$ cat config.mk
export PLATFORM = ihp-sg13g2
export DESIGN_NAME = lsu_mem_ctrl
export DESIGN_NICKNAME = d
export VERILOG_FILES = /design/src/rtl/lsu_mem_ctrl.sv
export SDC_FILE = /design/constraint.sdc
export NUM_CORES = 1
export LEC_CHECK = 0
export ABC_AREA = 1
export BUFFER_PORTS_ARGS = -buffer_cell sg13g2_buf_2
export CORE_MARGIN = 30
export CORE_UTILIZATION = 25
export CTS_BUF_LIST = sg13g2_buf_16
export DETAILED_ROUTE_END_ITERATION = 8
export PLACE_DENSITY = 0.43
export REMOVE_ABC_BUFFERS = 1
export SYNTH_ARGS = -nofsm -noshare
export SYNTH_HDL_FRONTEND = slang
export SYNTH_SLANG_ARGS = --single-unit
export TNS_END_PERCENT = 50
$ cat constraint.sdc
create_clock -name clk -period 2.1 [get_ports clk]
set_input_delay 0.105 -clock clk [delete_from_list [all_inputs] [get_ports clk]]
set_output_delay 0.105 -clock clk [all_outputs]
set_load 0.1 [all_outputs]
$ cat src/rtl/lsu_mem_ctrl.sv
// -----------------------------------------------------------------------------
// lsu_mem_ctrl
// Load/store initiator between the execute stage and a word-wide data memory.
// Accepts one request at a time, checks funct3 / alignment / range, issues the
// memory cycle(s) and returns a single result. Sub-word stores are done as a
// read-modify-write because the memory only writes whole words. Sub-word loads
// are lane-selected and sign/zero-extended following RV32I funct3.
//
// Ports
//   clk, rst            clock (rising edge), asynchronous active-low reset
//   req_valid/ready     request handshake (ready only while idle)
//   req_store           1 = store, 0 = load
//   req_funct3          RV32I width/sign code
//   req_addr            byte address
//   req_wdata           right-aligned store data
//   resp_valid/ready    response handshake, response held until taken
//   resp_rdata          extended load data, 0 for stores and errors
//   resp_err            misaligned, illegal funct3 or out-of-range
//   mem_read/mem_write  memory strobes, decoded from the state register only
//   mem_addr            word-aligned memory address
//   mem_wdata           memory write data
//   mem_rdata           memory read data, combinational with mem_read
// -----------------------------------------------------------------------------
module lsu_mem_ctrl #(
    parameter int DEPTH_WORDS = 256,
    parameter bit CHECK_RANGE = 1'b1
) (
    input  logic        clk,
    input  logic        rst,
    input  logic        req_valid,
    output logic        req_ready,
    input  logic        req_store,
    input  logic [2:0]  req_funct3,
    input  logic [31:0] req_addr,
    input  logic [31:0] req_wdata,
    output logic        resp_valid,
    input  logic        resp_ready,
    output logic [31:0] resp_rdata,
    output logic        resp_err,
    output logic        mem_read,
    output logic        mem_write,
    output logic [31:0] mem_addr,
    output logic [31:0] mem_wdata,
    input  logic [31:0] mem_rdata
);

    typedef enum logic [2:0] {
        ST_IDLE   = 3'd0,
        ST_LOAD   = 3'd1,
        ST_RMW_RD = 3'd2,
        ST_STORE  = 3'd3,
        ST_RESP   = 3'd4
    } state_t;

    localparam logic [31:0] ADDR_LIMIT = 32'(4 * DEPTH_WORDS);

    state_t      state_r;
    state_t      state_next_s;
    logic [2:0]  funct3_r;
    logic [31:0] addr_r;
    logic [31:0] word_r;     // store data, replaced by the merged word after RMW read
    logic [31:0] rdata_r;
    logic        err_r;

    logic        f3_legal_s;
    logic        misalign_s;
    logic        range_err_s;
    logic        req_err_s;

    // Select the addressed byte/half of a word and extend it as funct3 asks.
    function automatic logic [31:0] load_extend(input logic [2:0]  f3,
                                                input logic [1:0]  lane,
                                                input logic [31:0] word);
        logic [7:0]  b;
        logic [15:0] h;
        logic [31:0] res;
        case (lane)
            2'd0:    b = word[7:0];
            2'd1:    b = word[15:8];
            2'd2:    b = word[23:16];
            2'd3:    b = word[31:24];
            default: b = 8'h00;
        endcase
        h = lane[1] ? word[31:16] : word[15:0];
        case (f3)
            3'b000:  res = {{24{b[7]}}, b};
            3'b001:  res = {{16{h[15]}}, h};
            3'b010:  res = word;
            3'b100:  res = {24'h000000, b};
            3'b101:  res = {16'h0000, h};
            default: res = 32'h0000_0000;
        endcase
        return res;
    endfunction

    // Overlay the right-aligned store data onto the old word at the addressed lane.
    function automatic logic [31:0] merge_store(input logic [2:0]  f3,
                                                input logic [1:0]  lane,
                                                input logic [31:0] old_word,
                                                input logic [31:0] wdata);
        logic [31:0] res;
        res = old_word;
        case (f3)
            3'b000: begin
                case (lane)
                    2'd0:    res[7:0]   = wdata[7:0];
                    2'd1:    res[15:8]  = wdata[7:0];
                    2'd2:    res[23:16] = wdata[7:0];
                    2'd3:    res[31:24] = wdata[7:0];
                    default: res = old_word;
                endcase
            end
            3'b001: begin
                if (lane[1]) begin
                    res[31:16] = wdata[15:0];
                end else begin
                    res[15:0] = wdata[15:0];
                end
            end
            default: res = wdata;
        endcase
        return res;
    endfunction

    // Request legality: funct3 code, natural alignment and memory range.
    always_comb begin
        f3_legal_s  = 1'b0;
        misalign_s  = 1'b0;
        range_err_s = 1'b0;
        if (req_store) begin
            f3_legal_s = (req_funct3 == 3'b000) || (req_funct3 == 3'b001) ||
                         (req_funct3 == 3'b010);
        end else begin
            f3_legal_s = (req_funct3 == 3'b000) || (req_funct3 == 3'b001) ||
                         (req_funct3 == 3'b010) || (req_funct3 == 3'b100) ||
                         (req_funct3 == 3'b101);
        end
        if (req_funct3[1:0] == 2'b01) begin
            misalign_s = req_addr[0];
        end else if (req_funct3[1:0] == 2'b10) begin
            misalign_s = (req_addr[1:0] != 2'b00);
        end else begin
            misalign_s = 1'b0;
        end
        if (CHECK_RANGE) begin
            range_err_s = (req_addr >= ADDR_LIMIT);
        end else begin
            range_err_s = 1'b0;
        end
        req_err_s = !f3_legal_s || misalign_s || range_err_s;
    end

    // State register; reset drops straight to IDLE, discarding any operation.
    always_ff @(posedge clk or negedge rst) begin
        if (!rst) begin
            state_r <= ST_IDLE;
        end else begin
            state_r <= state_next_s;
        end
    end

    // Next-state decode.
    always_comb begin
        state_next_s = state_r;
        case (state_r)
            ST_IDLE: begin
                if (!req_valid) begin
                    state_next_s = ST_IDLE;
                end else if (req_err_s) begin
                    state_next_s = ST_RESP;
                end else if (!req_store) begin
                    state_next_s = ST_LOAD;
                end else if (req_funct3[1:0] == 2'b10) begin
                    state_next_s = ST_STORE;
                end else begin
                    state_next_s = ST_RMW_RD;
                end
            end
            ST_LOAD:   state_next_s = ST_RESP;
            ST_RMW_RD: state_next_s = ST_STORE;
            ST_STORE:  state_next_s = ST_RESP;
            ST_RESP: begin
                if (resp_ready) begin
                    state_next_s = ST_IDLE;
                end else begin
                    state_next_s = ST_RESP;
                end
            end
            default:   state_next_s = ST_IDLE;
        endcase
    end

    // Request capture, load extension and RMW merge.
    always_ff @(posedge clk or negedge rst) begin
        if (!rst) begin
            funct3_r <= 3'b000;
            addr_r   <= 32'h0000_0000;
            word_r   <= 32'h0000_0000;
            rdata_r  <= 32'h0000_0000;
            err_r    <= 1'b0;
        end else begin
            case (state_r)
                ST_IDLE: begin
                    if (req_valid) begin
                        funct3_r <= req_funct3;
                        addr_r   <= req_addr;
                        word_r   <= req_wdata;
                        rdata_r  <= 32'h0000_0000;
                        err_r    <= req_err_s;
                    end
                end
                ST_LOAD:   rdata_r <= load_extend(funct3_r, addr_r[1:0], mem_rdata);
                ST_RMW_RD: word_r  <= merge_store(funct3_r, addr_r[1:0], mem_rdata, word_r);
                default: begin
                end
            endcase
        end
    end

    // Output decode from the state register and captured registers.
    always_comb begin
        req_ready  = 1'b0;
        resp_valid = 1'b0;
        resp_rdata = 32'h0000_0000;
        resp_err   = 1'b0;
        mem_read   = 1'b0;
        mem_write  = 1'b0;
        mem_addr   = 32'h0000_0000;
        mem_wdata  = 32'h0000_0000;
        case (state_r)
            ST_IDLE: req_ready = 1'b1;
            ST_LOAD, ST_RMW_RD: begin
                mem_read = 1'b1;
                mem_addr = {addr_r[31:2], 2'b00};
            end
            ST_STORE: begin
                mem_write = 1'b1;
                mem_addr  = {addr_r[31:2], 2'b00};
                mem_wdata = word_r;
            end
            ST_RESP: begin
                resp_valid = 1'b1;
                resp_rdata = rdata_r;
                resp_err   = err_r;
            end
            default: begin
            end
        endcase
    end

endmodule

==> impl_metrics.json, run 1 <==
{
  "status": "finished, violations left",
  "violations": "fanout limit",
  "hold_path.class": "input port to flop",
  "path_common_cell": "buf_1",
  "grt_usage_pct": 6.35,
  "yosysUniqueCellTypes": 26,
  "layout.nets": 1226,
  "ys_seq_area_share_pct": 44.7,
  "max_slew_margin_pct": 79.3,
  "cts_hold_buf": 0,
  "placed_cells": 1103,
  "postCtsSetupBuffers": 0,
  "yosys.area.top_type": "dfrbpq_1",
  "whs_ns": 0.0755,
  "fp.dieH_um": 272,
  "synth_cells": 867,
  "die-area_um2": 74200,
  "gp_congestion": 0.569,
  "fin_skew_ns": 0.00358,
  "drt_iter0_drc": 240,
  "first_pass_iters": 4,
  "area_growth_pct": 24.8,
  "taps": 0,
  "port-buffer-count": 202,
  "synth_top_area_share_pct": 44.7,
  "critPathBufInv": 6,
  "fin_cells": 1129,
  "routedWlPerCell_um": 32.1,
  "drv_fanout": 1,
  "cts_max_path_buffers": 2,
  "crit_start": "state_r[2]$_DFF_PN0_",
  "finalSetupViolCount": 0,
  "layout_setup_ws_ns": 0.381,
  "seqCellArea_um2": 5050,
  "initial_utilization_pct": 25.1,
  "core_area_um2": 44900,
  "final_common_cell": "nand2_1",
  "worstReg2RegStart": "funct3_r[1]$_DFFE_PN0P_",
  "dpl.hpwl_um": 30900,
  "cp_data_arrival_time_ns": 1.61,
  "cts_made_buffers": 17,
  "rsz0062_at_grt": "no",
  "avgSynthCellArea_um2": 13.0,
  "postLayoutCoreUtil_pct": 31.4,
  "cts.sinks": 103,
  "worstSkewPairLatency_ns": 0.22,
  "cts_tree": "built",
  "grt_pass1_wl_um": 50700,
  "worstPathCellList": "inv_1 -> nand3_1 -> buf_1 -> buf_1 -> buf_1 -> buf_1 -> nand2_1 -> buf_2",
  "root_buffer": "buf_16",
  "grt_pass1_vias": 6639,
  "row_count": 56,
  "final_antenna_net_count": 0,
  "final_cell_mix": "nand2_1, buf_2, dfrbpq_1",
  "worst_pin_slew_ns": 0.520,
  "ys_ff_latch": 103,
  "grt_max_degree": 17,
  "power_density_nw_per_um2": 412,
  "drcViolationCount": 0,
  "htreeDepth": 4,
  "hp-start": "req_addr[6]",
  "place_ws_ns": 0.585,
  "synthSimpleGateAreaFrac_pct": 32.2,
  "grt_overflow": 0,
  "worstSetupPathType": "flop to primary output",
  "reg2regPathDepth": 6,
  "drive_gt1_share_pct": 20.8,
  "synth_comb_area_leader": "simple AND/OR/NAND/NOR gates",
  "clk_pin_slew_ns": 0.03,
  "fmax_mhz": 582,
  "antenna_found_initial": 0,
  "final_hold_viol_count": 0,
  "syn_area_um2": 11300,
  "diodes": 0,
  "synth_compound_area_share_pct": 12.3,
  "synth.area.mux_share_pct": 1.45,
  "crit_fanout": 8,
  "synth_xor_area_share_pct": 0,
  "cp-end-kind": "primary output",
  "reg2reg_to": "rdata_r[7]$_DFFE_PN0P_",
  "synth_warnings": 1,
  "vias": 6196,
  "die_x_um": 272,
  "ys_top_cells_by_area": "dfrbpq_1, nand2_1, o21ai_1, nor2b_1, a21oi_1",
  "multiInputGateArea_um2": 5170,
  "drt-total-wl_um": 36200,
  "irDropWorstVdd_mv": 10.4,
  "io_pins": 205,
  "endpoint": "mem_read",
  "final.min_clock_period_ns": 1.72,
  "worst_setup_path_start_kind": "flop",
  "slew_viol_final": 0,
  "fin_crit_sh_pct": 81.9,
  "synthFlopType": "dfrbpq_1",
  "cp_slowest_cell": "buf_2",
  "vias_per_cell": 5.49,
  "cp.depth": 8,
  "cpPeakStageDelay_ns": 0.23,
  "power_mw": 5.80,
  "worstPathRequired_ns": 2.00,
  "ctsResizeCount": 0,
  "p_leak_nw": 1970,
  "r2r_slack_ns": 0.65,
  "critical_path.top_delay_family": "buffers and inverters",
  "fillers": 3167,
  "drv_cap": 0
}
-- where the power goes --
group          switching, mW  total (mW)  internal [mW]
Clock                  0.617        1.80           1.18
Sequential             0.101        3.07           2.97
Combinational          0.559       0.922          0.362
Total                   1.28        5.80           4.52
-- final cells by class --
type                    instances  share of cell area (%)
multi-input cells             613                    36.8
flip-flops and latches        103                    35.8
repair buffers                294                    17.8
clock buffers                  17                    5.48
inverters                      91                    3.67
clock inverters                 9                   0.348
tie cells                       2                   0.103
-- through the flow --
| stage | cell area, µm² | TNS (ns) |
|---|---|---|
| 2_1_floorplan | 10800 | -82.09 |
| 3_3_place_gp | 13300 | 0 |
| 3_5_place_dp | 13300 | 0 |
| 6_report | 14100 | 0 |
| 5_1_grt | 14100 | 0 |
| 4_1_cts | 14100 | 0 |
-- worst min-delay path by stage --
stage,to,slack (ns),cells after the start
detailed placement,rdata_r[29]$_DFFE_PN0P_,0.28,2
global placement,word_r[27]$_DFFE_PN0P_,0.28,2
CTS,addr_r[6]$_DFFE_PN0P_,0.03,2
finish,addr_r[6]$_DFFE_PN0P_,0.08,2
global route,addr_r[2]$_DFFE_PN0P_,0.03,2
floorplan,addr_r[0]$_DFFE_PN0P_,0.20,0
-- synth_stat cells, types with 7 or more instances --
| library cell | number |
|---|---|
| a21oi_1 | 55 |
| buf_1 | 34 |
| buf_2 | 17 |
| dfrbpq_1 | 103 |
| inv_1 | 87 |
| mux2_1 | 9 |
| nand2_1 | 219 |
| nand2_2 | 7 |
| nand2b_1 | 20 |
| nand3_1 | 34 |
| nand4_1 | 7 |
| nor2_1 | 65 |
| nor2b_1 | 76 |
| nor3_1 | 20 |
| o21ai_1 | 95 |
-- logic make-up after synthesis --
| family | after synthesis |
|---|---|
| compound gates | 152 |
| other cells | 1 |
| mux | 9 |
| buf+inv | 150 |
| simple gates | 452 |
| flops | 103 |
-- routing by layer --
| metal | part of all wire, % | up-vias | track usage, % | wire (µm) |
|---|---|---|---|---|
| Metal1 | - | 3316 | - | - |
| Metal5 | 0 | - | 0 | 0 |
| Metal4 | 2.0 | 0 | 0.0994 | 724 |
| Metal3 | 50 | 70 | 11.4 | 18200 |
| Metal2 | 48 | 2810 | 14.1 | 17300 |
-- state kept, by name (all words and copies together), names as in the netlist --
| signal | count |
|---|---|
| state_r | 3 |
| rdata_r | 32 |
| word_r | 32 |
| addr_r | 32 |
| funct3_r | 3 |
| err_r | 1 |
Note: power is estimated with default switching activity, not from simulation.
==> run 2: changes to the inputs <==
==> constraint.sdc (replaced) <==
create_clock -name clk -period 1.75 [get_ports clk]
set_input_delay 0.0875 -clock clk [delete_from_list [all_inputs] [get_ports clk]]
set_output_delay 0.0875 -clock clk [all_outputs]
set_load 0.1 [all_outputs]
==> run 2 against run 1 <==
Net effect:
- critical path type unchanged
- via count shrank 0.60%
- register-to-register slack lost 0.30 ns
- clock skew grew 0.012 ns
- critical endpoint is now mem_wdata[15]
- sequential power grew 21%
- the run still ends with fanout limit unresolved
- first-iteration DRC count shrank 8.8%
==> impl_metrics.json, run 2 (synthesis results as in run 1) <==
{
  "status": "finished, violations left",
  "violations": "fanout limit",
  "fmax_mhz": 629,
  "fp.dieH_um": 272,
  "final_hold_viol_count": 0,
  "root_buffer": "buf_16",
  "drv_cap": 0,
  "drcViolationCount": 0,
  "cp-end-kind": "primary output",
  "dpl.hpwl_um": 31200,
  "worstPathRequired_ns": 1.66,
  "cts_made_buffers": 17,
  "cts.sinks": 103,
  "worst_pin_slew_ns": 0.527,
  "tns_ns": 0,
  "p_clk_share_pct": 31.1,
  "io_pins": 205,
  "rsz0062_at_grt": "no",
  "p_sw_mw": 1.55,
  "path_common_cell": "inv_1",
  "die-area_um2": 74200,
  "drv_fanout": 1,
  "cp_data_arrival_time_ns": 1.50,
  "cpPeakStageDelay_ns": 0.23,
  "grt_pass1_vias": 6665,
  "finalSetupViolCount": 0,
  "whs_ns": 0.0571,
  "worstPathCellList": "inv_1 -> nor3_1 -> inv_1 -> buf_2 -> buf_1 -> nor2_1 -> buf_16",
  "ctsResizeCount": 0,
  "row_count": 56,
  "grt_usage_pct": 6.37,
  "antenna_found_initial": 0,
  "vias_per_cell": 5.43,
  "port-buffer-count": 202,
  "cts_tree": "built",
  "cp_slowest_cell": "dfrbpq_1",
  "critical_path.top_delay_family": "buffers and inverters",
  "routedWlPerCell_um": 32.1,
  "grt_pass1_wl_um": 50900,
  "crit_fanout": 8,
  "htreeDepth": 4,
  "top_regs": "addr_r (32), rdata_r (32), word_r (32)",
  "final.min_clock_period_ns": 1.59,
  "worst_setup_path_start_kind": "flop",
  "p_comb_share_pct": 15.9,
  "initial_utilization_pct": 25.1,
  "power.share.sequential_pct": 53.0,
  "drive_gt1_share_pct": 21.4,
  "taps": 0,
  "drt_iter0_drc": 219,
  "fin_area_um2": 14300,
  "final_antenna_net_count": 0,
  "worstSkewPairLatency_ns": 0.23,
  "placement.cell_area_um2": 13500,
  "postLayoutCoreUtil_pct": 31.9,
  "final_cell_mix": "nand2_1, buf_2, dfrbpq_1",
  "core_area_um2": 44900,
  "worstSetupPathType": "flop to primary output",
  "vias": 6159,
  "grt_overflow": 0,
  "postCtsSetupBuffers": 0,
  "sw_frac_of_total_pct": 22.2,
  "diodes": 0,
  "critPathBufInv": 5,
  "gp_congestion": 0.574,
  "p_int_mw": 5.43,
  "cts_hold_buf": 0,
  "clk_pin_slew_ns": 0.03,
  "max_slew_margin_pct": 79.0,
  "grt_max_degree": 17,
  "area_growth_pct": 27.1,
  "drt-total-wl_um": 36400,
  "slew_viol_final": 0,
  "power_density_nw_per_um2": 487,
  "cts_max_path_buffers": 2,
  "p_leak_nw": 1970,
  "layout.nets": 1232,
  "final_common_cell": "nand2_1",
  "die_x_um": 272,
  "first_pass_iters": 4,
  "hold_path.class": "input port to flop",
  "fin_crit_sh_pct": 90.9,
  "fin_skew_ns": 0.0157,
  "irDropWorstVdd_mv": 14.7
}
[run 2: cell count changes in the layout (fill, tap and decap cells not counted)]
cell	change
buf_1	-2
buf_16	+4
buf_8	+4
[run 2: cell type report]
class	count	area [µm²]
multi-input combinational	613	5170
sequential	103	5050
fill	3106	30600
clock buffer	17	771
tie	2	14.5
clock inverter	9	49.0
timing repair buffer	300	2770
inverter	91	517
[run 2: path summary, 6_finish.rpt]
kind	start	slack, ns	end	depth (start not counted)
setup / recovery	state_r[0]$_DFF_PN0_	0.16	mem_wdata[15]	7
hold / removal	req_addr[29]	0.06	addr_r[29]$_DFFE_PN0P_	3
setup reg to reg	state_r[0]$_DFF_PN0_	0.35	word_r[9]$_DFFE_PN0P_	10
hold reg to reg	addr_r[14]$_DFFE_PN0P_	0.29	addr_r[14]$_DFFE_PN0P_	2
max in group asynchronous	rst	1.04	word_r[26]$_DFFE_PN0P_	3
min in group asynchronous	rst	0.14	state_r[2]$_DFF_PN0_	1
[run 2: power groups by stage]
stage	combinational, mW	sequential, mW	clock, mW
6_report	1.11	3.70	2.17
5_1_grt	1.24	3.72	2.30
4_1_cts	1.11	3.70	2.22
3_5_place_dp	1.11	3.72	0
3_3_place_gp	1.11	3.73	0
2_1_floorplan	0.702	3.68	0
[run 2: metal layers]
layer	share of wire (%)	GRT usage [%]	wire length, µm
Metal5	0	0	0
Metal4	1.2	0.105	440
Metal3	50	11.7	18300
Metal2	49	13.9	17700
[run 2: worst reg2reg max path: cells and delay by family, from the launching register on]
family,cells,stage delay (ns)
buf+inv,4,0.42
flops,1,0.21
simple gates,5,0.57
compound gates,1,0.06
[run 2: per-stage QoR]
stage	worst slack [ns]	cells	total power, mW
finish	0.160	1135	6.98
global route	0.00427	1135	7.27
CTS	0.132	1135	7.03
detailed placement	0.348	1109	4.84
global placement	0.357	1109	4.84
floorplan	-1.27	809	4.38
==> run 3: changes to the inputs <==
--- a/config.mk
+++ b/config.mk
@@ -11,7 +11,6 @@
 export CORE_UTILIZATION = 25
 export CTS_BUF_LIST = sg13g2_buf_16
 export DETAILED_ROUTE_END_ITERATION = 8
-export PLACE_DENSITY = 0.43
 export REMOVE_ABC_BUFFERS = 1
 export SYNTH_ARGS = -nofsm -noshare
 export SYNTH_HDL_FRONTEND = slang
==> constraint.sdc (replaced) <==
create_clock -name clk -period 1.4 [get_ports clk]
set_input_delay 0.07 -clock clk [delete_from_list [all_inputs] [get_ports clk]]
set_output_delay 0.07 -clock clk [all_outputs]
set_load 0.1 [all_outputs]
==> run 3 against run 2 <==
Net effect:
- the run still ends with fanout limit unresolved
- largest cell class unchanged
- critical endpoint is now mem_wdata[17]
- worst setup slack got worse by 0.11 ns
- die area stayed put
- first-iteration DRC count rose by 43%
- largest power group unchanged
- via count up 4.4%
- flip-flop and latch count stayed put
- sequential power up 25%
- core utilization is 2.1 points higher
==> impl_metrics.json, run 3 (synthesis results as in run 1) <==
{
  "diodes": 0,
  "gp_congestion": 0.575,
  "cp-end-kind": "primary output",
  "core_area_um2": 44900,
  "cpPeakStageDelay_ns": 0.23,
  "taps": 0,
  "final_hold_viol_count": 0,
  "die_x_um": 272,
  "rsz0062_at_grt": "yes",
  "cts_max_path_buffers": 2,
  "final_cell_mix": "nand2_1, buf_2, dfrbpq_1",
  "sw_frac_of_total_pct": 22.1,
  "worstSkewPairLatency_ns": 0.22,
  "initial_utilization_pct": 25.1,
  "p_clk_share_pct": 30.8,
  "gr-usage-metal3_pct": 11.0,
  "grt.busiest_layer": "Metal2",
  "grt_pass1_vias": 6589,
  "worst_setup_path_start_kind": "flop",
  "vias_per_cell": 5.56,
  "power_mw": 8.76,
  "whs_ns": 0.0420,
  "cp_data_arrival_time_ns": 1.28,
  "row_count": 56,
  "htreeDepth": 4,
  "top_regs": "addr_r (32), rdata_r (32), word_r (32)",
  "seqCellArea_um2": 5050,
  "p_comb_share_pct": 16.4,
  "io_pins": 205,
  "r2r_slack_ns": 0.08,
  "final_common_cell": "nand2_1",
  "drv_cap": 0,
  "area_growth_pct": 35.5,
  "fin_skew_ns": 0.00937,
  "grt_max_degree": 17,
  "cts_tree": "built",
  "gr-usage-metal2_pct": 14.5,
  "layout.nets": 1253,
  "status": "finished, violations left",
  "worstReg2RegStart": "state_r[0]$_DFF_PN0_",
  "drt_iter0_drc": 313,
  "worstPathRequired_ns": 1.33,
  "reg2regPathDepth": 10,
  "power_density_nw_per_um2": 573,
  "antenna_found_initial": 0,
  "fin_crit_sh_pct": 96.6,
  "multiInputGateArea_um2": 5200,
  "grt_usage_pct": 6.34,
  "hp-start": "req_addr[13]",
  "cts.sinks": 103,
  "p_leak_nw": 1950,
  "final_antenna_net_count": 0,
  "reg2reg_to": "word_r[12]$_DFFE_PN0P_",
  "cts_made_buffers": 17,
  "slew_viol_final": 0,
  "worst_pin_slew_ns": 0.276,
  "drt-total-wl_um": 36300,
  "die-area_um2": 74200,
  "p_int_mw": 6.82,
  "p_sw_mw": 1.93,
  "finalSetupViolCount": 0,
  "hold_depth": 3,
  "drcViolationCount": 0,
  "placed_cells": 1125,
  "fp.dieH_um": 272,
  "cp_slowest_cell": "dfrbpq_1",
  "drive_gt1_share_pct": 23.1,
  "grt_overflow": 0,
  "fin_cells": 1156,
  "crit_fanout": 8,
  "max_slew_margin_pct": 89.0,
  "fillers": 2996,
  "hold_end": "addr_r[13]$_DFFE_PN0P_",
  "drv_fanout": 1,
  "vias": 6427,
  "clk_pin_slew_ns": 0.03,
  "hold_path.class": "input port to flop",
  "final.min_clock_period_ns": 1.35,
  "grt_pass1_wl_um": 50600,
  "power.share.sequential_pct": 52.8,
  "metal4_usage_pct": 0.193,
  "dpl.hpwl_um": 31000,
  "violations": "fanout limit",
  "fmax_mhz": 740,
  "worstSetupPathType": "flop to primary output",
  "routedWlPerCell_um": 31.4,
  "irDropWorstVdd_mv": 10.8,
  "root_buffer": "buf_16",
  "first_pass_iters": 5,
  "port-buffer-count": 202,
  "worstPathCellList": "inv_1 -> nor3_2 -> inv_2 -> buf_8 -> buf_1 -> nor2b_1 -> buf_16"
}
-- run 3: changes by cell type in the layout (fill, tap and decap cells not counted), sizes merged --
cell,previous run,this run
buf,317,338
-- run 3: cell type report --
cell class	count	area share (%)
timing repair buffer	321	24.1
clock buffer	17	5.04
multi-input combinational	613	34.0
inverter	91	3.39
clock inverter	9	0.320
sequential	103	33.0
tie	2	0.0950
-- run 3: how the worst max path moves through the flow --
stage	start	to	slack, ns	depth (start not counted)
final	state_r[0]$_DFF_PN0_	mem_wdata[17]	0.05	7
after global routing	state_r[1]$_DFF_PN0_	mem_wdata[23]	-0.06	7
after CTS	state_r[0]$_DFF_PN0_	mem_wdata[4]	0.006	7
after detailed placement	state_r[2]$_DFF_PN0_	word_r[2]$_DFFE_PN0P_	0.03	10
after global placement	state_r[2]$_DFF_PN0_	word_r[6]$_DFFE_PN0P_	0.11	10
after floorplan	state_r[0]$_DFF_PN0_	word_r[1]$_DFFE_PN0P_	-1.62	9
-- run 3: critical path: cells and delay by family (launching register included) --
family	cells	cell delay [ns]
buffers and inverters	5	0.51
and+or+nand+nor	2	0.32
DFF	1	0.23
-- run 3: metrics by stage --
stage | utilization [%] | setup WS (ns) | cell area [µm²] | TNS, ns
after CTS | 33.8 | 0.00590 | 15200 | 0
after detailed placement | 31.8 | 0.0295 | 14300 | 0
final | 34.0 | 0.0478 | 15300 | 0
after global routing | 34.0 | -0.0563 | 15300 | -0.486
after global placement | 31.8 | 0.107 | 14300 | 0
after floorplan | - | -1.62 | 10800 | -189.87
-- run 3: per-layer routing --
metal	share of wire, %	routed length (µm)	up-vias
Metal5	0	0	-
Metal4	2.6	949	0
Metal3	48	17200	134
Metal2	50	18100	2915
Metal1	-	-	3378
-- run 3: power by group through the flow --
stage | combinational (mW) | sequential, mW | clock, mW
after floorplan | 0.878 | 4.60 | 0
after global placement | 1.38 | 4.65 | 0
after detailed placement | 1.41 | 4.65 | 0
after CTS | 1.41 | 4.62 | 2.73
after global routing | 1.59 | 4.65 | 2.85
final | 1.44 | 4.62 | 2.70
-- run 3: repair_timing --
item,4_1_cts,5_1_grt
hold endpoints to repair,0,0
hold buffers,0,0
setup buffers,1,4
gates resized for setup,5,20
pin swaps,0,2
setup endpoints to repair,31,45
